This run uses the IHP SG13G2 PDK with a modified .lib file. The gates' delay, capacitance and power values were changed, so the results differ from those of the original IHP SG13G2. The other PDK files (.lef, .gds, wire RC) are unchanged.

## src/rtl/mult_operand_gate_ctrl.sv

```systemverilog
// mult_operand_gate_ctrl: 2-entry operand FIFO feeding a clock-gated multiplier, suppressing repeated pairs
module mult_operand_gate_ctrl #(
  parameter int W     = 4,
  parameter int CNT_W = 16
) (
  input  logic             clk,
  input  logic             rst,
  input  logic             in_valid,
  output logic             in_ready,
  input  logic [W-1:0]     in_a,
  input  logic [W-1:0]     in_b,
  output logic             mul_en,
  output logic [W-1:0]     mul_a,
  output logic [W-1:0]     mul_b,
  output logic             res_valid,
  input  logic             stat_clr,
  output logic [CNT_W-1:0] stat_issue_cnt,
  output logic [CNT_W-1:0] stat_redund_cnt,
  output logic [CNT_W-1:0] stat_idle_cnt
);
  logic [W-1:0]     fa_q [2];
  logic [W-1:0]     fb_q [2];
  logic             wr_q, rd_q, wr_d, rd_d;
  logic [1:0]       cnt_q, cnt_d;
  logic             en_q, en_d, last_q, last_d, pv_q, rv_q;
  logic [W-1:0]     a_q, a_d, b_q, b_d;
  logic [CNT_W-1:0] issue_q, issue_d, redund_q, redund_d, idle_q, idle_d;
  logic             push, pop, redund, issue;
  logic [W-1:0]     h_a, h_b;

  function automatic logic [CNT_W-1:0] bump(input logic [CNT_W-1:0] c, input logic inc, input logic clr);
    return clr ? '0 : (inc && !(&c)) ? c + CNT_W'(1) : c;
  endfunction

  assign in_ready        = cnt_q < 2'd2;
  assign mul_en          = en_q;
  assign mul_a           = a_q;
  assign mul_b           = b_q;
  assign res_valid       = rv_q;
  assign stat_issue_cnt  = issue_q;
  assign stat_redund_cnt = redund_q;
  assign stat_idle_cnt   = idle_q;

  // Head-of-FIFO issue decision; mul_a/mul_b double as the last captured pair
  always_comb begin
    push     = in_valid && in_ready;
    pop      = cnt_q != 2'd0;
    h_a      = fa_q[rd_q];
    h_b      = fb_q[rd_q];
    redund   = pop && last_q && h_a == a_q && h_b == b_q;
    issue    = pop && !redund;
    wr_d     = push ? !wr_q : wr_q;
    rd_d     = pop ? !rd_q : rd_q;
    cnt_d    = cnt_q + {1'b0, push} - {1'b0, pop};
    en_d     = issue;
    a_d      = issue ? h_a : a_q;
    b_d      = issue ? h_b : b_q;
    last_d   = last_q | issue;
    issue_d  = bump(issue_q, issue, stat_clr);
    redund_d = bump(redund_q, redund, stat_clr);
    idle_d   = bump(idle_q, !pop, stat_clr);
  end

  // FIFO storage needs no reset: entries are only read once count says they are valid
  always_ff @(posedge clk) begin
    if (push) begin
      fa_q[wr_q] <= in_a;
      fb_q[wr_q] <= in_b;
    end
  end

  // Control state, issue registers, res_valid pipeline and counters
  always_ff @(posedge clk or negedge rst) begin
    if (!rst) begin
      wr_q     <= 1'b0;
      rd_q     <= 1'b0;
      cnt_q    <= 2'd0;
      en_q     <= 1'b0;
      a_q      <= '0;
      b_q      <= '0;
      last_q   <= 1'b0;
      pv_q     <= 1'b0;
      rv_q     <= 1'b0;
      issue_q  <= '0;
      redund_q <= '0;
      idle_q   <= '0;
    end else begin
      wr_q     <= wr_d;
      rd_q     <= rd_d;
      cnt_q    <= cnt_d;
      en_q     <= en_d;
      a_q      <= a_d;
      b_q      <= b_d;
      last_q   <= last_d;
      pv_q     <= pop;
      rv_q     <= pv_q;
      issue_q  <= issue_d;
      redund_q <= redund_d;
      idle_q   <= idle_d;
    end
  end
endmodule
```

## config.mk

```make
export PLATFORM = ihp-sg13g2
export DESIGN_NAME = mult_operand_gate_ctrl
export DESIGN_NICKNAME = d
export VERILOG_FILES = /design/src/rtl/mult_operand_gate_ctrl.sv
export SDC_FILE = /design/constraint.sdc
export NUM_CORES = 1
export LEC_CHECK = 0
export ABC_AREA = 1
export BUFFER_PORTS_ARGS = -buffer_cell sg13g2_buf_2
export CORE_ASPECT_RATIO = 0.6
export CORE_MARGIN = 24
export CORE_UTILIZATION = 45
export CTS_CLUSTER_SIZE = 7
export DETAILED_ROUTE_END_ITERATION = 8
export GPL_ROUTABILITY_DRIVEN = 0
export GPL_TIMING_DRIVEN = 0
export LIB_FILES = /design/modified/sg13g2_stdcell_typ_1p20V_25C.lib
export PLACE_DENSITY = 0.69
export REMOVE_ABC_BUFFERS = 1
export SYNTH_ARGS = -nofsm -noshare
export SYNTH_HDL_FRONTEND = slang
export SYNTH_SLANG_ARGS = --single-unit
```

## constraint.sdc

```tcl
create_clock -name clk -period 1.3 [get_ports clk]
set_input_delay 0.065 -clock clk [delete_from_list [all_inputs] [get_ports clk]]
set_output_delay 0.065 -clock clk [all_outputs]
set_load 0.01 [all_outputs]
```

## ihp-sg13g2_excerpts/config.mk

```make
# Excerpt of ihp-sg13g2/config.mk
# The design's config.mk overrides what is set with ?=.
export DONT_USE_CELLS += \
sg13g2_lgcp_1 \
sg13g2_sighold \
sg13g2_slgcp_1 \
sg13g2_dfrbp_2
export IO_PLACER_V ?= Metal2
export IO_PLACER_H ?= Metal3
export CORE_MARGIN ?= 17.5
export PLACE_DENSITY ?= 0.65
export MIN_ROUTING_LAYER    ?= Metal2
export MAX_ROUTING_LAYER    ?= Metal5
```

## ihp-sg13g2_excerpts/tech.lef

```lef
# Excerpt of ihp-sg13g2/lef/sg13g2_tech.lef
LAYER Metal2
  TYPE ROUTING ;
  DIRECTION VERTICAL ;
  PITCH 0.48 ;
  WIDTH 0.20 ;
END Metal2
LAYER Metal3
  TYPE ROUTING ;
  DIRECTION HORIZONTAL ;
  PITCH 0.42 ;
  WIDTH 0.20 ;
END Metal3
LAYER Metal4
  TYPE ROUTING ;
  DIRECTION VERTICAL ;
  PITCH 0.48 ;
  WIDTH 0.20 ;
END Metal4
LAYER Metal5
  TYPE ROUTING ;
  DIRECTION HORIZONTAL ;
  PITCH 0.42 ;
  WIDTH 0.20 ;
END Metal5
# Excerpt of ihp-sg13g2/lef/sg13g2_stdcell.lef
SITE CoreSite
  CLASS CORE ;
  SIZE 0.48 BY 3.78 ;
END CoreSite
```

## ihp-sg13g2_excerpts/setRC.tcl

```tcl
# Excerpt of ihp-sg13g2/setRC.tcl
# kohm/um and pF/um, for estimates until the routed wires are extracted.
set_layer_rc -layer Metal2 -resistance 2.53519E-03 -capacitance 1.69121E-04
set_layer_rc -layer Metal3 -resistance 1.54329E-03 -capacitance 1.82832E-04
set_layer_rc -layer Metal4 -resistance 6.31424E-04 -capacitance 1.66454E-04
set_layer_rc -layer Metal5 -resistance 6.84051E-04 -capacitance 8.57431E-05
set_wire_rc -signal -resistance 2.07259E-03 -capacitance 1.73072E-04
set_wire_rc -clock -resistance 2.48603E-03 -capacitance 1.44812E-04
```

## ihp-sg13g2_excerpts/modified/cells.lib

```liberty
/* Modified .lib (not the original IHP SG13G2 values) */
/* Excerpt of the modified library that the flow read. It holds, for a selection of cell families,
   the type with the most instances after synthesis. Some cells of the worst setup path after
   synthesis are included. Some of that path's arcs have their delay table, with only the index
   points near the path's slews and loads. Further tables are examples, with their first few index
   points only. Everything else is left out. */
/* /design/modified/sg13g2_stdcell_typ_1p20V_25C.lib (modified) */
library (sg13g2_stdcell_typ_1p20V_25C) {
  delay_model : table_lookup;
  capacitive_load_unit (1,pf);
  leakage_power_unit : "1pW";
  time_unit : "1ns";
  voltage_unit : "1V";
  nom_voltage : 1.2;
  power_lut_template (POWER_7x7ds1) {
    variable_1 : input_transition_time;
    variable_2 : total_output_net_capacitance;
  }
  lu_table_template (TIMING_DELAY_7x7ds1) {
    variable_1 : input_net_transition;
    variable_2 : total_output_net_capacitance;
  }
  power_lut_template (passive_POWER_7x1ds1) {
    variable_1 : input_transition_time;
  }
  cell (sg13g2_a21oi_1) {
    area : 9.072;
    cell_leakage_power : 137.372;
    pin (Y) {
      direction : "output";
      function : "!((A1*A2)+B1)";
      max_capacitance : 0.3;
      timing () {
        related_pin : "A1";
        timing_sense : negative_unate;
        timing_type : combinational;
        cell_rise (TIMING_DELAY_7x7ds1) {
          index_1 ("0.0186, 0.0966");
          index_2 ("0.001, 0.0234");
          values ( \
            "0.0464411, 0.176916", \
            "0.0719213, 0.20905" \
          );
        }
      }
    }
    pin (A1) {
      direction : "input";
      capacitance : 0.00283308;
      rise_capacitance : 0.00280676;
      fall_capacitance : 0.0028594;
    }
    pin (A2) {
      direction : "input";
      capacitance : 0.00286652;
      rise_capacitance : 0.00291007;
      fall_capacitance : 0.00282297;
    }
    pin (B1) {
      direction : "input";
      capacitance : 0.00270559;
      rise_capacitance : 0.00277187;
      fall_capacitance : 0.00263932;
    }
  }
  cell (sg13g2_buf_1) {
    area : 7.2576;
    cell_leakage_power : 198.571;
    pin (X) {
      direction : "output";
      function : "A";
      max_capacitance : 0.3;
    }
    pin (A) {
      direction : "input";
      capacitance : 0.00160701;
      rise_capacitance : 0.00162784;
      fall_capacitance : 0.00158618;
    }
  }
  cell (sg13g2_buf_4) {
    area : 14.5152;
    pin (X) {
      direction : "output";
      function : "A";
      max_capacitance : 1.2;
      timing () {
        related_pin : "A";
        timing_sense : positive_unate;
        timing_type : combinational;
        cell_fall (TIMING_DELAY_7x7ds1) {
          index_1 ("0.0186, 0.0966");
          index_2 ("0.001, 0.0936");
          values ( \
            "0.0530779, 0.107649", \
            "0.0848683, 0.140297" \
          );
        }
      }
    }
    pin (A) {
      direction : "input";
      capacitance : 0.00262853;
      rise_capacitance : 0.00274003;
      fall_capacitance : 0.00251703;
    }
  }
  cell (sg13g2_dfrbpq_1) {
    area : 48.9888;
    cell_leakage_power : 643.25;
    pin (Q) {
      direction : "output";
      function : "IQ";
      max_capacitance : 0.3;
      timing () {
        related_pin : "CLK";
        timing_sense : non_unate;
        timing_type : rising_edge;
        cell_rise (TIMING_DELAY_7x7ds1) {
          index_1 ("0.0186, 0.0966");
          index_2 ("0.001, 0.0234");
          values ( \
            "0.196953, 0.279161", \
            "0.244293, 0.327225" \
          );
        }
      }
    }
    pin (CLK) {
      direction : "input";
      capacitance : 0.00279738;
      rise_capacitance : 0.00299904;
      fall_capacitance : 0.0025621;
      internal_power () {
        rise_power (passive_POWER_7x1ds1) {
          index_1 ("0.0186, 0.0966, 0.174");
          values ( \
            "0.0112677, 0.0108737, 0.0109006" \
          );
        }
      }
    }
    pin (D) {
      direction : "input";
      capacitance : 0.00143382;
      rise_capacitance : 0.00142363;
      fall_capacitance : 0.00144402;
    }
    pin (RESET_B) {
      direction : "input";
      capacitance : 0.00513753;
      rise_capacitance : 0.00514756;
      fall_capacitance : 0.00512916;
    }
    ff (IQ,IQN) {
      clear : "RESET_B'";
      clocked_on : "CLK";
      next_state : "D";
    }
  }
  cell (sg13g2_inv_1) {
    area : 5.4432;
    cell_leakage_power : 89.4645;
    pin (Y) {
      direction : "output";
      function : "!(A)";
      max_capacitance : 0.3;
      timing () {
        related_pin : "A";
        timing_sense : negative_unate;
        timing_type : combinational;
        cell_rise (TIMING_DELAY_7x7ds1) {
          index_1 ("0.0186, 0.0966, 0.174");
          index_2 ("0.001, 0.0234, 0.039");
          values ( \
            "0.01748, 0.0721624, 0.108916", \
            "0.0338584, 0.108272, 0.146491", \
            "0.0420404, 0.136876, 0.179551" \
          );
        }
      }
      internal_power () {
        related_pin : "A";
        rise_power (POWER_7x7ds1) {
          index_1 ("0.0186, 0.0966");
          index_2 ("0.001, 0.0234");
          values ( \
            "0.00147282, 0.00189395", \
            "0.00147238, 0.00165952" \
          );
        }
      }
    }
    pin (A) {
      direction : "input";
      capacitance : 0.00223661;
      rise_capacitance : 0.00227698;
      fall_capacitance : 0.00219625;
    }
  }
  cell (sg13g2_mux2_1) {
    area : 18.144;
    cell_leakage_power : 342.411;
    pin (X) {
      direction : "output";
      function : "(!S*A0)+(S*A1)";
      max_capacitance : 0.3;
      timing () {
        related_pin : "A0";
        timing_sense : positive_unate;
        timing_type : combinational;
        cell_rise (TIMING_DELAY_7x7ds1) {
          index_1 ("0.0186, 0.0966");
          index_2 ("0.001, 0.0234, 0.039");
          values ( \
            "0.0707639, 0.134018, 0.173778", \
            "0.102573, 0.166126, 0.205972" \
          );
        }
      }
    }
    pin (A0) {
      direction : "input";
      capacitance : 0.00283616;
      rise_capacitance : 0.00287947;
      fall_capacitance : 0.00279284;
    }
    pin (A1) {
      direction : "input";
      capacitance : 0.0029423;
      rise_capacitance : 0.00298544;
      fall_capacitance : 0.00289917;
    }
    pin (S) {
      direction : "input";
      capacitance : 0.00515132;
      rise_capacitance : 0.00519852;
      fall_capacitance : 0.00510411;
    }
  }
  cell (sg13g2_nand2_2) {
    area : 10.8864;
    cell_leakage_power : 191.108;
    pin (Y) {
      direction : "output";
      function : "!(A*B)";
      max_capacitance : 0.6;
      timing () {
        related_pin : "A";
        timing_sense : negative_unate;
        timing_type : combinational;
        cell_fall (TIMING_DELAY_7x7ds1) {
          index_1 ("0.0966, 0.174");
          index_2 ("0.001, 0.0468");
          values ( \
            "0.0510974, 0.178379", \
            "0.0634824, 0.216135" \
          );
        }
      }
    }
    pin (A) {
      direction : "input";
      capacitance : 0.00436146;
      rise_capacitance : 0.00443369;
      fall_capacitance : 0.00428924;
    }
    pin (B) {
      direction : "input";
      capacitance : 0.00445624;
      rise_capacitance : 0.0046428;
      fall_capacitance : 0.00426968;
    }
  }
  cell (sg13g2_nor2_1) {
    area : 7.2576;
    cell_leakage_power : 160.872;
    pin (Y) {
      direction : "output";
      function : "!(A+B)";
      max_capacitance : 0.3;
      internal_power () {
        related_pin : "B";
        rise_power (POWER_7x7ds1) {
          index_1 ("0.0186, 0.0966, 0.174");
          index_2 ("0.001, 0.0234");
          values ( \
            "0.00141704, 0.00168208", \
            "0.00136412, 0.0015214", \
            "0.00146187, 0.00150737" \
          );
        }
      }
    }
    pin (A) {
      direction : "input";
      capacitance : 0.00255417;
      rise_capacitance : 0.00253023;
      fall_capacitance : 0.00257811;
    }
    pin (B) {
      direction : "input";
      capacitance : 0.00245201;
      rise_capacitance : 0.00251393;
      fall_capacitance : 0.00239009;
    }
  }
  cell (sg13g2_nor2b_1) {
    area : 9.072;
    pin (Y) {
      direction : "output";
      function : "!(A+!B_N)";
      max_capacitance : 0.3;
      timing () {
        related_pin : "A";
        timing_sense : negative_unate;
        timing_type : combinational;
        cell_fall (TIMING_DELAY_7x7ds1) {
          index_1 ("0.0186, 0.0966");
          index_2 ("0.001, 0.0234, 0.039");
          values ( \
            "0.0146495, 0.0493874, 0.0725014", \
            "0.0288631, 0.080258, 0.10538" \
          );
        }
      }
    }
    pin (A) {
      direction : "input";
      capacitance : 0.00245572;
      rise_capacitance : 0.0025178;
      fall_capacitance : 0.00239365;
    }
    pin (B_N) {
      direction : "input";
      capacitance : 0.00190338;
      rise_capacitance : 0.00192875;
      fall_capacitance : 0.00187802;
    }
  }
  cell (sg13g2_o21ai_1) {
    area : 9.072;
    cell_leakage_power : 181.095;
    pin (Y) {
      direction : "output";
      function : "!((A1+A2)*B1)";
      max_capacitance : 0.3;
      timing () {
        related_pin : "A1";
        timing_sense : negative_unate;
        timing_type : combinational;
        cell_rise (TIMING_DELAY_7x7ds1) {
          index_1 ("0.0186, 0.0966");
          index_2 ("0.001, 0.0234");
          values ( \
            "0.0761993, 0.254935", \
            "0.108697, 0.291876" \
          );
        }
      }
    }
    pin (A1) {
      direction : "input";
      capacitance : 0.00273096;
      rise_capacitance : 0.00280599;
      fall_capacitance : 0.00265593;
    }
    pin (A2) {
      direction : "input";
      capacitance : 0.00270589;
      rise_capacitance : 0.00285731;
      fall_capacitance : 0.00255446;
    }
    pin (B1) {
      direction : "input";
      capacitance : 0.0025998;
      rise_capacitance : 0.00267269;
      fall_capacitance : 0.00252691;
    }
  }
  cell (sg13g2_tiehi) {
    area : 7.2576;
    cell_leakage_power : 110.906;
    pin (L_HI) {
      direction : "output";
      function : "1";
    }
  }
  cell (sg13g2_xnor2_1) {
    area : 14.5152;
    cell_leakage_power : 225.93;
    pin (Y) {
      direction : "output";
      function : "!(A^B)";
      max_capacitance : 0.3;
      timing () {
        related_pin : "A";
        timing_sense : non_unate;
        timing_type : combinational;
        cell_rise (TIMING_DELAY_7x7ds1) {
          index_1 ("0.0186, 0.0966");
          index_2 ("0.001, 0.0234, 0.039");
          values ( \
            "0.0364454, 0.124898, 0.185152", \
            "0.0548983, 0.146451, 0.206949" \
          );
        }
      }
    }
    pin (A) {
      direction : "input";
      capacitance : 0.00387904;
      rise_capacitance : 0.00390194;
      fall_capacitance : 0.00385613;
    }
    pin (B) {
      direction : "input";
      capacitance : 0.00351093;
      rise_capacitance : 0.00352563;
      fall_capacitance : 0.00349624;
    }
  }
}
```

# results with the modified .lib
Cells and area after synthesis, for the excerpt's cell types
{ "synth_cells_by_type": {"columns": ["lib_cell", "n", "total_area_um2"], "rows": [
  ["nor2_1", 142, 1030.6],
  ["dfrbpq_1", 80, 3919.1],
  ["inv_1", 71, 386.5],
  ["a21oi_1", 40, 362.9],
  ["xnor2_1", 17, 246.8],
  ["nor2b_1", 16, 145.2],
  ["buf_1", 14, 101.6],
  ["nand2_2", 13, 141.5],
  ["o21ai_1", 8, 72.6],
  ["mux2_1", 5, 90.7],
  ["buf_4", 3, 43.5],
  ["tiehi", 1, 7.3],
  ["other types (13)", 119, 1311.8],
  ["all cells", 529, 7860.0]
]} }

Worst setup path after synthesis, arc by arc
No wires, ideal clock.
{ "synth_path_start": {"path_kind": "register -> register", "launch_clock_arrival_ns": 0.0000} }
{ "synth_path_arcs": {"columns": ["lib_cell", "pins", "edge_in_out", "in_slew_ns", "fanout", "output_load_pF", "arc_delay_ns", "t_out_ns"], "rows": [
  ["dfrbpq_1", "CLK to Q", "rise to rise", 0.0000, 4, 0.0192, 0.2525, 0.2525],
  ["nand2_2", "A to Y", "rise to fall", 0.1098, 4, 0.0113, 0.0829, 0.3354],
  ["nor4_2", "D to Y", "fall to rise", 0.0636, 4, 0.0126, 0.0984, 0.4338],
  ["nand2_2", "A to Y", "rise to fall", 0.1132, 3, 0.0094, 0.0782, 0.5120],
  ["nor4_2", "D to Y", "fall to rise", 0.0589, 3, 0.0103, 0.0880, 0.6000],
  ["nand2_2", "A to Y", "rise to fall", 0.1005, 2, 0.0058, 0.0652, 0.6652],
  ["nor4_1", "D to Y", "fall to rise", 0.0468, 3, 0.0108, 0.1325, 0.7977],
  ["nand2_2", "A to Y", "rise to fall", 0.1607, 2, 0.0069, 0.0805, 0.8782],
  ["nor3_2", "C to Y", "fall to rise", 0.0595, 2, 0.0053, 0.0523, 0.9305],
  ["nor2b_1", "A to Y", "rise to fall", 0.0506, 1, 0.0025, 0.0233, 0.9538],
  ["buf_4", "A to X", "fall to fall", 0.0155, 6, 0.0198, 0.0629, 1.0167],
  ["buf_8", "A to X", "fall to fall", 0.0255, 10, 0.0239, 0.0632, 1.0799],
  ["nor3_1", "C to Y", "fall to rise", 0.0210, 1, 0.0025, 0.0465, 1.1264],
  ["nor2_1", "B to Y", "rise to fall", 0.0513, 1, 0.0022, 0.0229, 1.1492],
  ["inv_1", "A to Y", "fall to rise", 0.0142, 1, 0.0014, 0.0176, 1.1668]
]} }
{ "synth_capture": {"t_arrival_ns": 1.1668, "t_required_ns": 1.1578, "slack_ns": -0.0090} }

# results with the modified .lib
==> parameters.txt <==
Parameter                              Value

Status
  Status    complete, but fails checks
  Violated checks    fanout limit, setup timing

Routing
  Detailed-route wire length    18970 um
  Metal4 routed wirelength    501 um
  Detail-routed via count per cell    5.585
  Metal2 Wirelength    10120 um
  Detailed-router iteration count before antenna repair    5
  Via count    4211
  Remaining antenna violation count after routing    0
  Violation count after the first detailed-routing iteration    313
  Routed wire per std cell    25.15 um
  Metal3 WL post-DR    8331 um
  Number of DRC violations after detailed routing    0

Synth
  Simple-gate portion of the synthesized area    30.70%
  Primary flip-flop cell chosen by synthesis mapping    dfrbpq_1
  Post-synthesis average cell area    14.86 sq um
  Synth cell types    25
  Total of warnings raised by yosys    1
  Seq cells post-synth    80
  Sequential fraction of the synthesis area    49.86%
  Share of the synthesized netlist area taken by xor and xnor gates    3.693%
  Post-synthesis cell area    7860 sq um
  Multiplexer fraction of the synthesized cell area    1.154%
  Largest family of logic cells by synthesized area    simple AND/OR/NAND/NOR gates
  Gate count after technology mapping    529
  Compound-gate portion of the synthesized area    5.540%

Placed design
  Post-DP Area    8620 sq um
  Port buffer count    70
  Detailed Place HPWL    12230 um
  Number of placed cells counting well taps    634

Final layout
  Area growth from synthesis to layout    40.86%
  Total non-filler cell area in the finished layout    11070 sq um
  Final-layout fill cell count    822
  Non-Filler Instances    754
  Fraction of final layout cells with drive strength greater than 1    37.00%
  Net total in the final layout    768
  Antenna Diode Count    0

Clock tree
  Hold buffer count at CTS    0
  Clk sinks    80
  Library cell used as clock root buffer    buf_8
  Clock insertion delay at the later pin of the skew report    0.22 ns
  CTS Buf Count    17
  Clock transition at path regs    0.02 ns
  H-tree depth    4
  Longest Clk Path Bufs    2
  TritonCTS clock tree    built

STA
  Final Critical Period    1.330 ns
  Fmax    752.1 MHz
  RSZ-0062 raised after global routing    true
  Final worst setup slack    -0.02969 ns
  Number of max-fanout violations in the final report    1
  Hold Worst Slack    0.02387 ns
  Actual transition at the worst max-transition pin    0.2171 ns
  Final setup skew    0.005280 ns
  Max_slew headroom    91.34%
  Final hold violation count    0
  Final slew viol count    0
  Post-route clock period utilization    102.3%
  # setup viols final    20

GRT
  Total Routing Usage GR    7.684%
  Pin count of the biggest net entering global routing    17
  Wire length of the first global-routing pass    28610 um
  Via count of the first global-routing pass    4302
  Antenna violations before repair    0
  Global route total overflow    0

Setup path
  Type of destination of the critical path    flip-flop
  Maximum fanout along the worst path    8
  Arrival @ worst endpoint    1.40 ns
  Sort of element at the start of the critical path    flip-flop
  Worst endpoint required time    1.37 ns
  Startpoint-to-endpoint class of the critical path    reg2reg

Floorplan
  Row count    26
  DIE AREA    32870 sq um
  Placeable core region    16750 sq um
  Boundary Pins    71
  Height of the die    150.4 um
  Effective utilization at floorplan    46.93%
  Overall die width    218.6 um
  N_taps    0

Worst hold path
  Worst Hold Class    in2reg

Power and ir drop
  Largest voltage drop on the vdd net    0.01683 V
  PwrDens    692.1 nW/um^2
  Final total power    7663 uW
  Leakage power    0.7957 uW

Run
  Max-capacitance violation count    0
[where the power goes]
part           switching, uW  internal, uW
registers                202          4070
logic                    814           541
clock network            739          1300
[path summary, 6_finish.rpt]
path                                   from  cells past startpoint                              end  slack (ns)
max                        rd_q$_DFFE_PN0P_                     17    stat_issue_cnt[3]$_DFFE_PN0P_       -0.03
max reg2reg                rd_q$_DFFE_PN0P_                     17    stat_issue_cnt[3]$_DFFE_PN0P_       -0.03
max in group asynchronous               rst                      4    stat_idle_cnt[13]$_DFFE_PN0P_        0.53
min reg2reg                  pv_q$_DFF_PN0_                      0              res_valid$_DFF_PN0_        0.24
min                                 in_a[2]                      3             fa_q[0][2]$_DFFE_PP_        0.02
min in group asynchronous               rst                      2  stat_redund_cnt[15]$_DFFE_PN0P_        0.20
[final cells by class]
type / instances / area, sq um / area share [%]
Sequential cell: 80 / 3948 / 35.66
Multi-Input combinational cell: 351 / 3767 / 34.02
Timing Repair Buffer: 217 / 2050 / 18.52
Clock buffer: 17 / 749.3 / 6.768
Inverter: 73 / 440.9 / 3.982
Tie cell: 16 / 116.1 / 1.049
[Yosys cell counts, drive strengths merged (3+ instances only)]
library cell	n	area share [%]
inv	73	5.1
a21oi	40	4.6
nor2b	16	1.8
mux2	5	1.2
buf	24	3.9
xnor2	17	3.1
xor2	3	0.55
nor3	78	9.3
dfrbpq	80	50
nor4	11	2.6
o21ai	8	0.92
nor2	146	14
nand2	23	2.7
[cells in the final DEF (no fill, tap or decap), types with 3 or more instances in the layout]
master	count
nor3_2	30
a21oi_2	10
buf_16	18
a21oi_1	30
buf_1	121
o21ai_1	8
nor2b_1	11
nor4_2	11
nand2_1	6
xor2_1	3
tiehi	16
nor2_1	81
nor2_2	65
xnor2_1	17
buf_8	16
buf_2	77
dfrbpq_1	64
nor2b_2	5
nor3_1	48
inv_1	61
nand2_2	17
dfrbpq_2	16
inv_2	10
mux2_1	5
[layer usage]
layer | vias up | GRT usage [%] | share of wire, %
Metal1 | 2182 | - | -
Metal2 | 1921 | 19.41 | 53
Metal3 | 106 | 12.17 | 44
Metal4 | 2 | 0.08314 | 2.6
Metal5 | - | 0 | 0.084
[stage by stage]
| stage | setup WS (ns) | utilization [%] | setup TNS, ns |
|---|---|---|---|
| global placement | -0.6036 | 49.57 | -20.85 |
| floorplan | -0.08367 | - | -1.946 |
| detailed placement | -0.7237 | 51.47 | -24.79 |
| finish | -0.02969 | 66.11 | -0.3295 |
| CTS | -0.08337 | 64.00 | -1.316 |
| global route | -0.1457 | 66.11 | -4.248 |
[registers in the layout, indices dropped and copies added, names as in the netlist, 2 cells and up]
| register | count |
|---|---|
| fa_q | 8 |
| cnt_q | 2 |
| stat_idle_cnt | 16 |
| stat_issue_cnt | 16 |
| stat_redund_cnt | 16 |
| fb_q | 8 |
| mul_b | 4 |
| mul_a | 4 |
[critical path: stages, from the launching register on]
cell      delay, ns
dfrbpq_2       0.25
buf_8          0.08
mux2_1         0.15
xnor2_1        0.05
nand2_2        0.05
nor4_2         0.07
nand2_2        0.07
inv_2          0.03
nor2_2         0.02
buf_8          0.07
inv_8          0.02
buf_8          0.05
nor2_2         0.02
buf_8          0.06
nor2_2         0.05
buf_8          0.08
nor2_1         0.02
nor2_1         0.03
[repair_timing]
action | CTS | global route
pin swaps | 37 | 45
resized for setup | 111 | 92
endpoints found under the setup margin | 58 | 57
setup buffers | 177 | 18
[cell families after synthesis]
family,count (synthesis)
buf+inv,97
simple gates,278
xor+xnor,20
mux,5
compound gates,48
other cells,1
flops,80
Power figures use the tool's default switching activity.
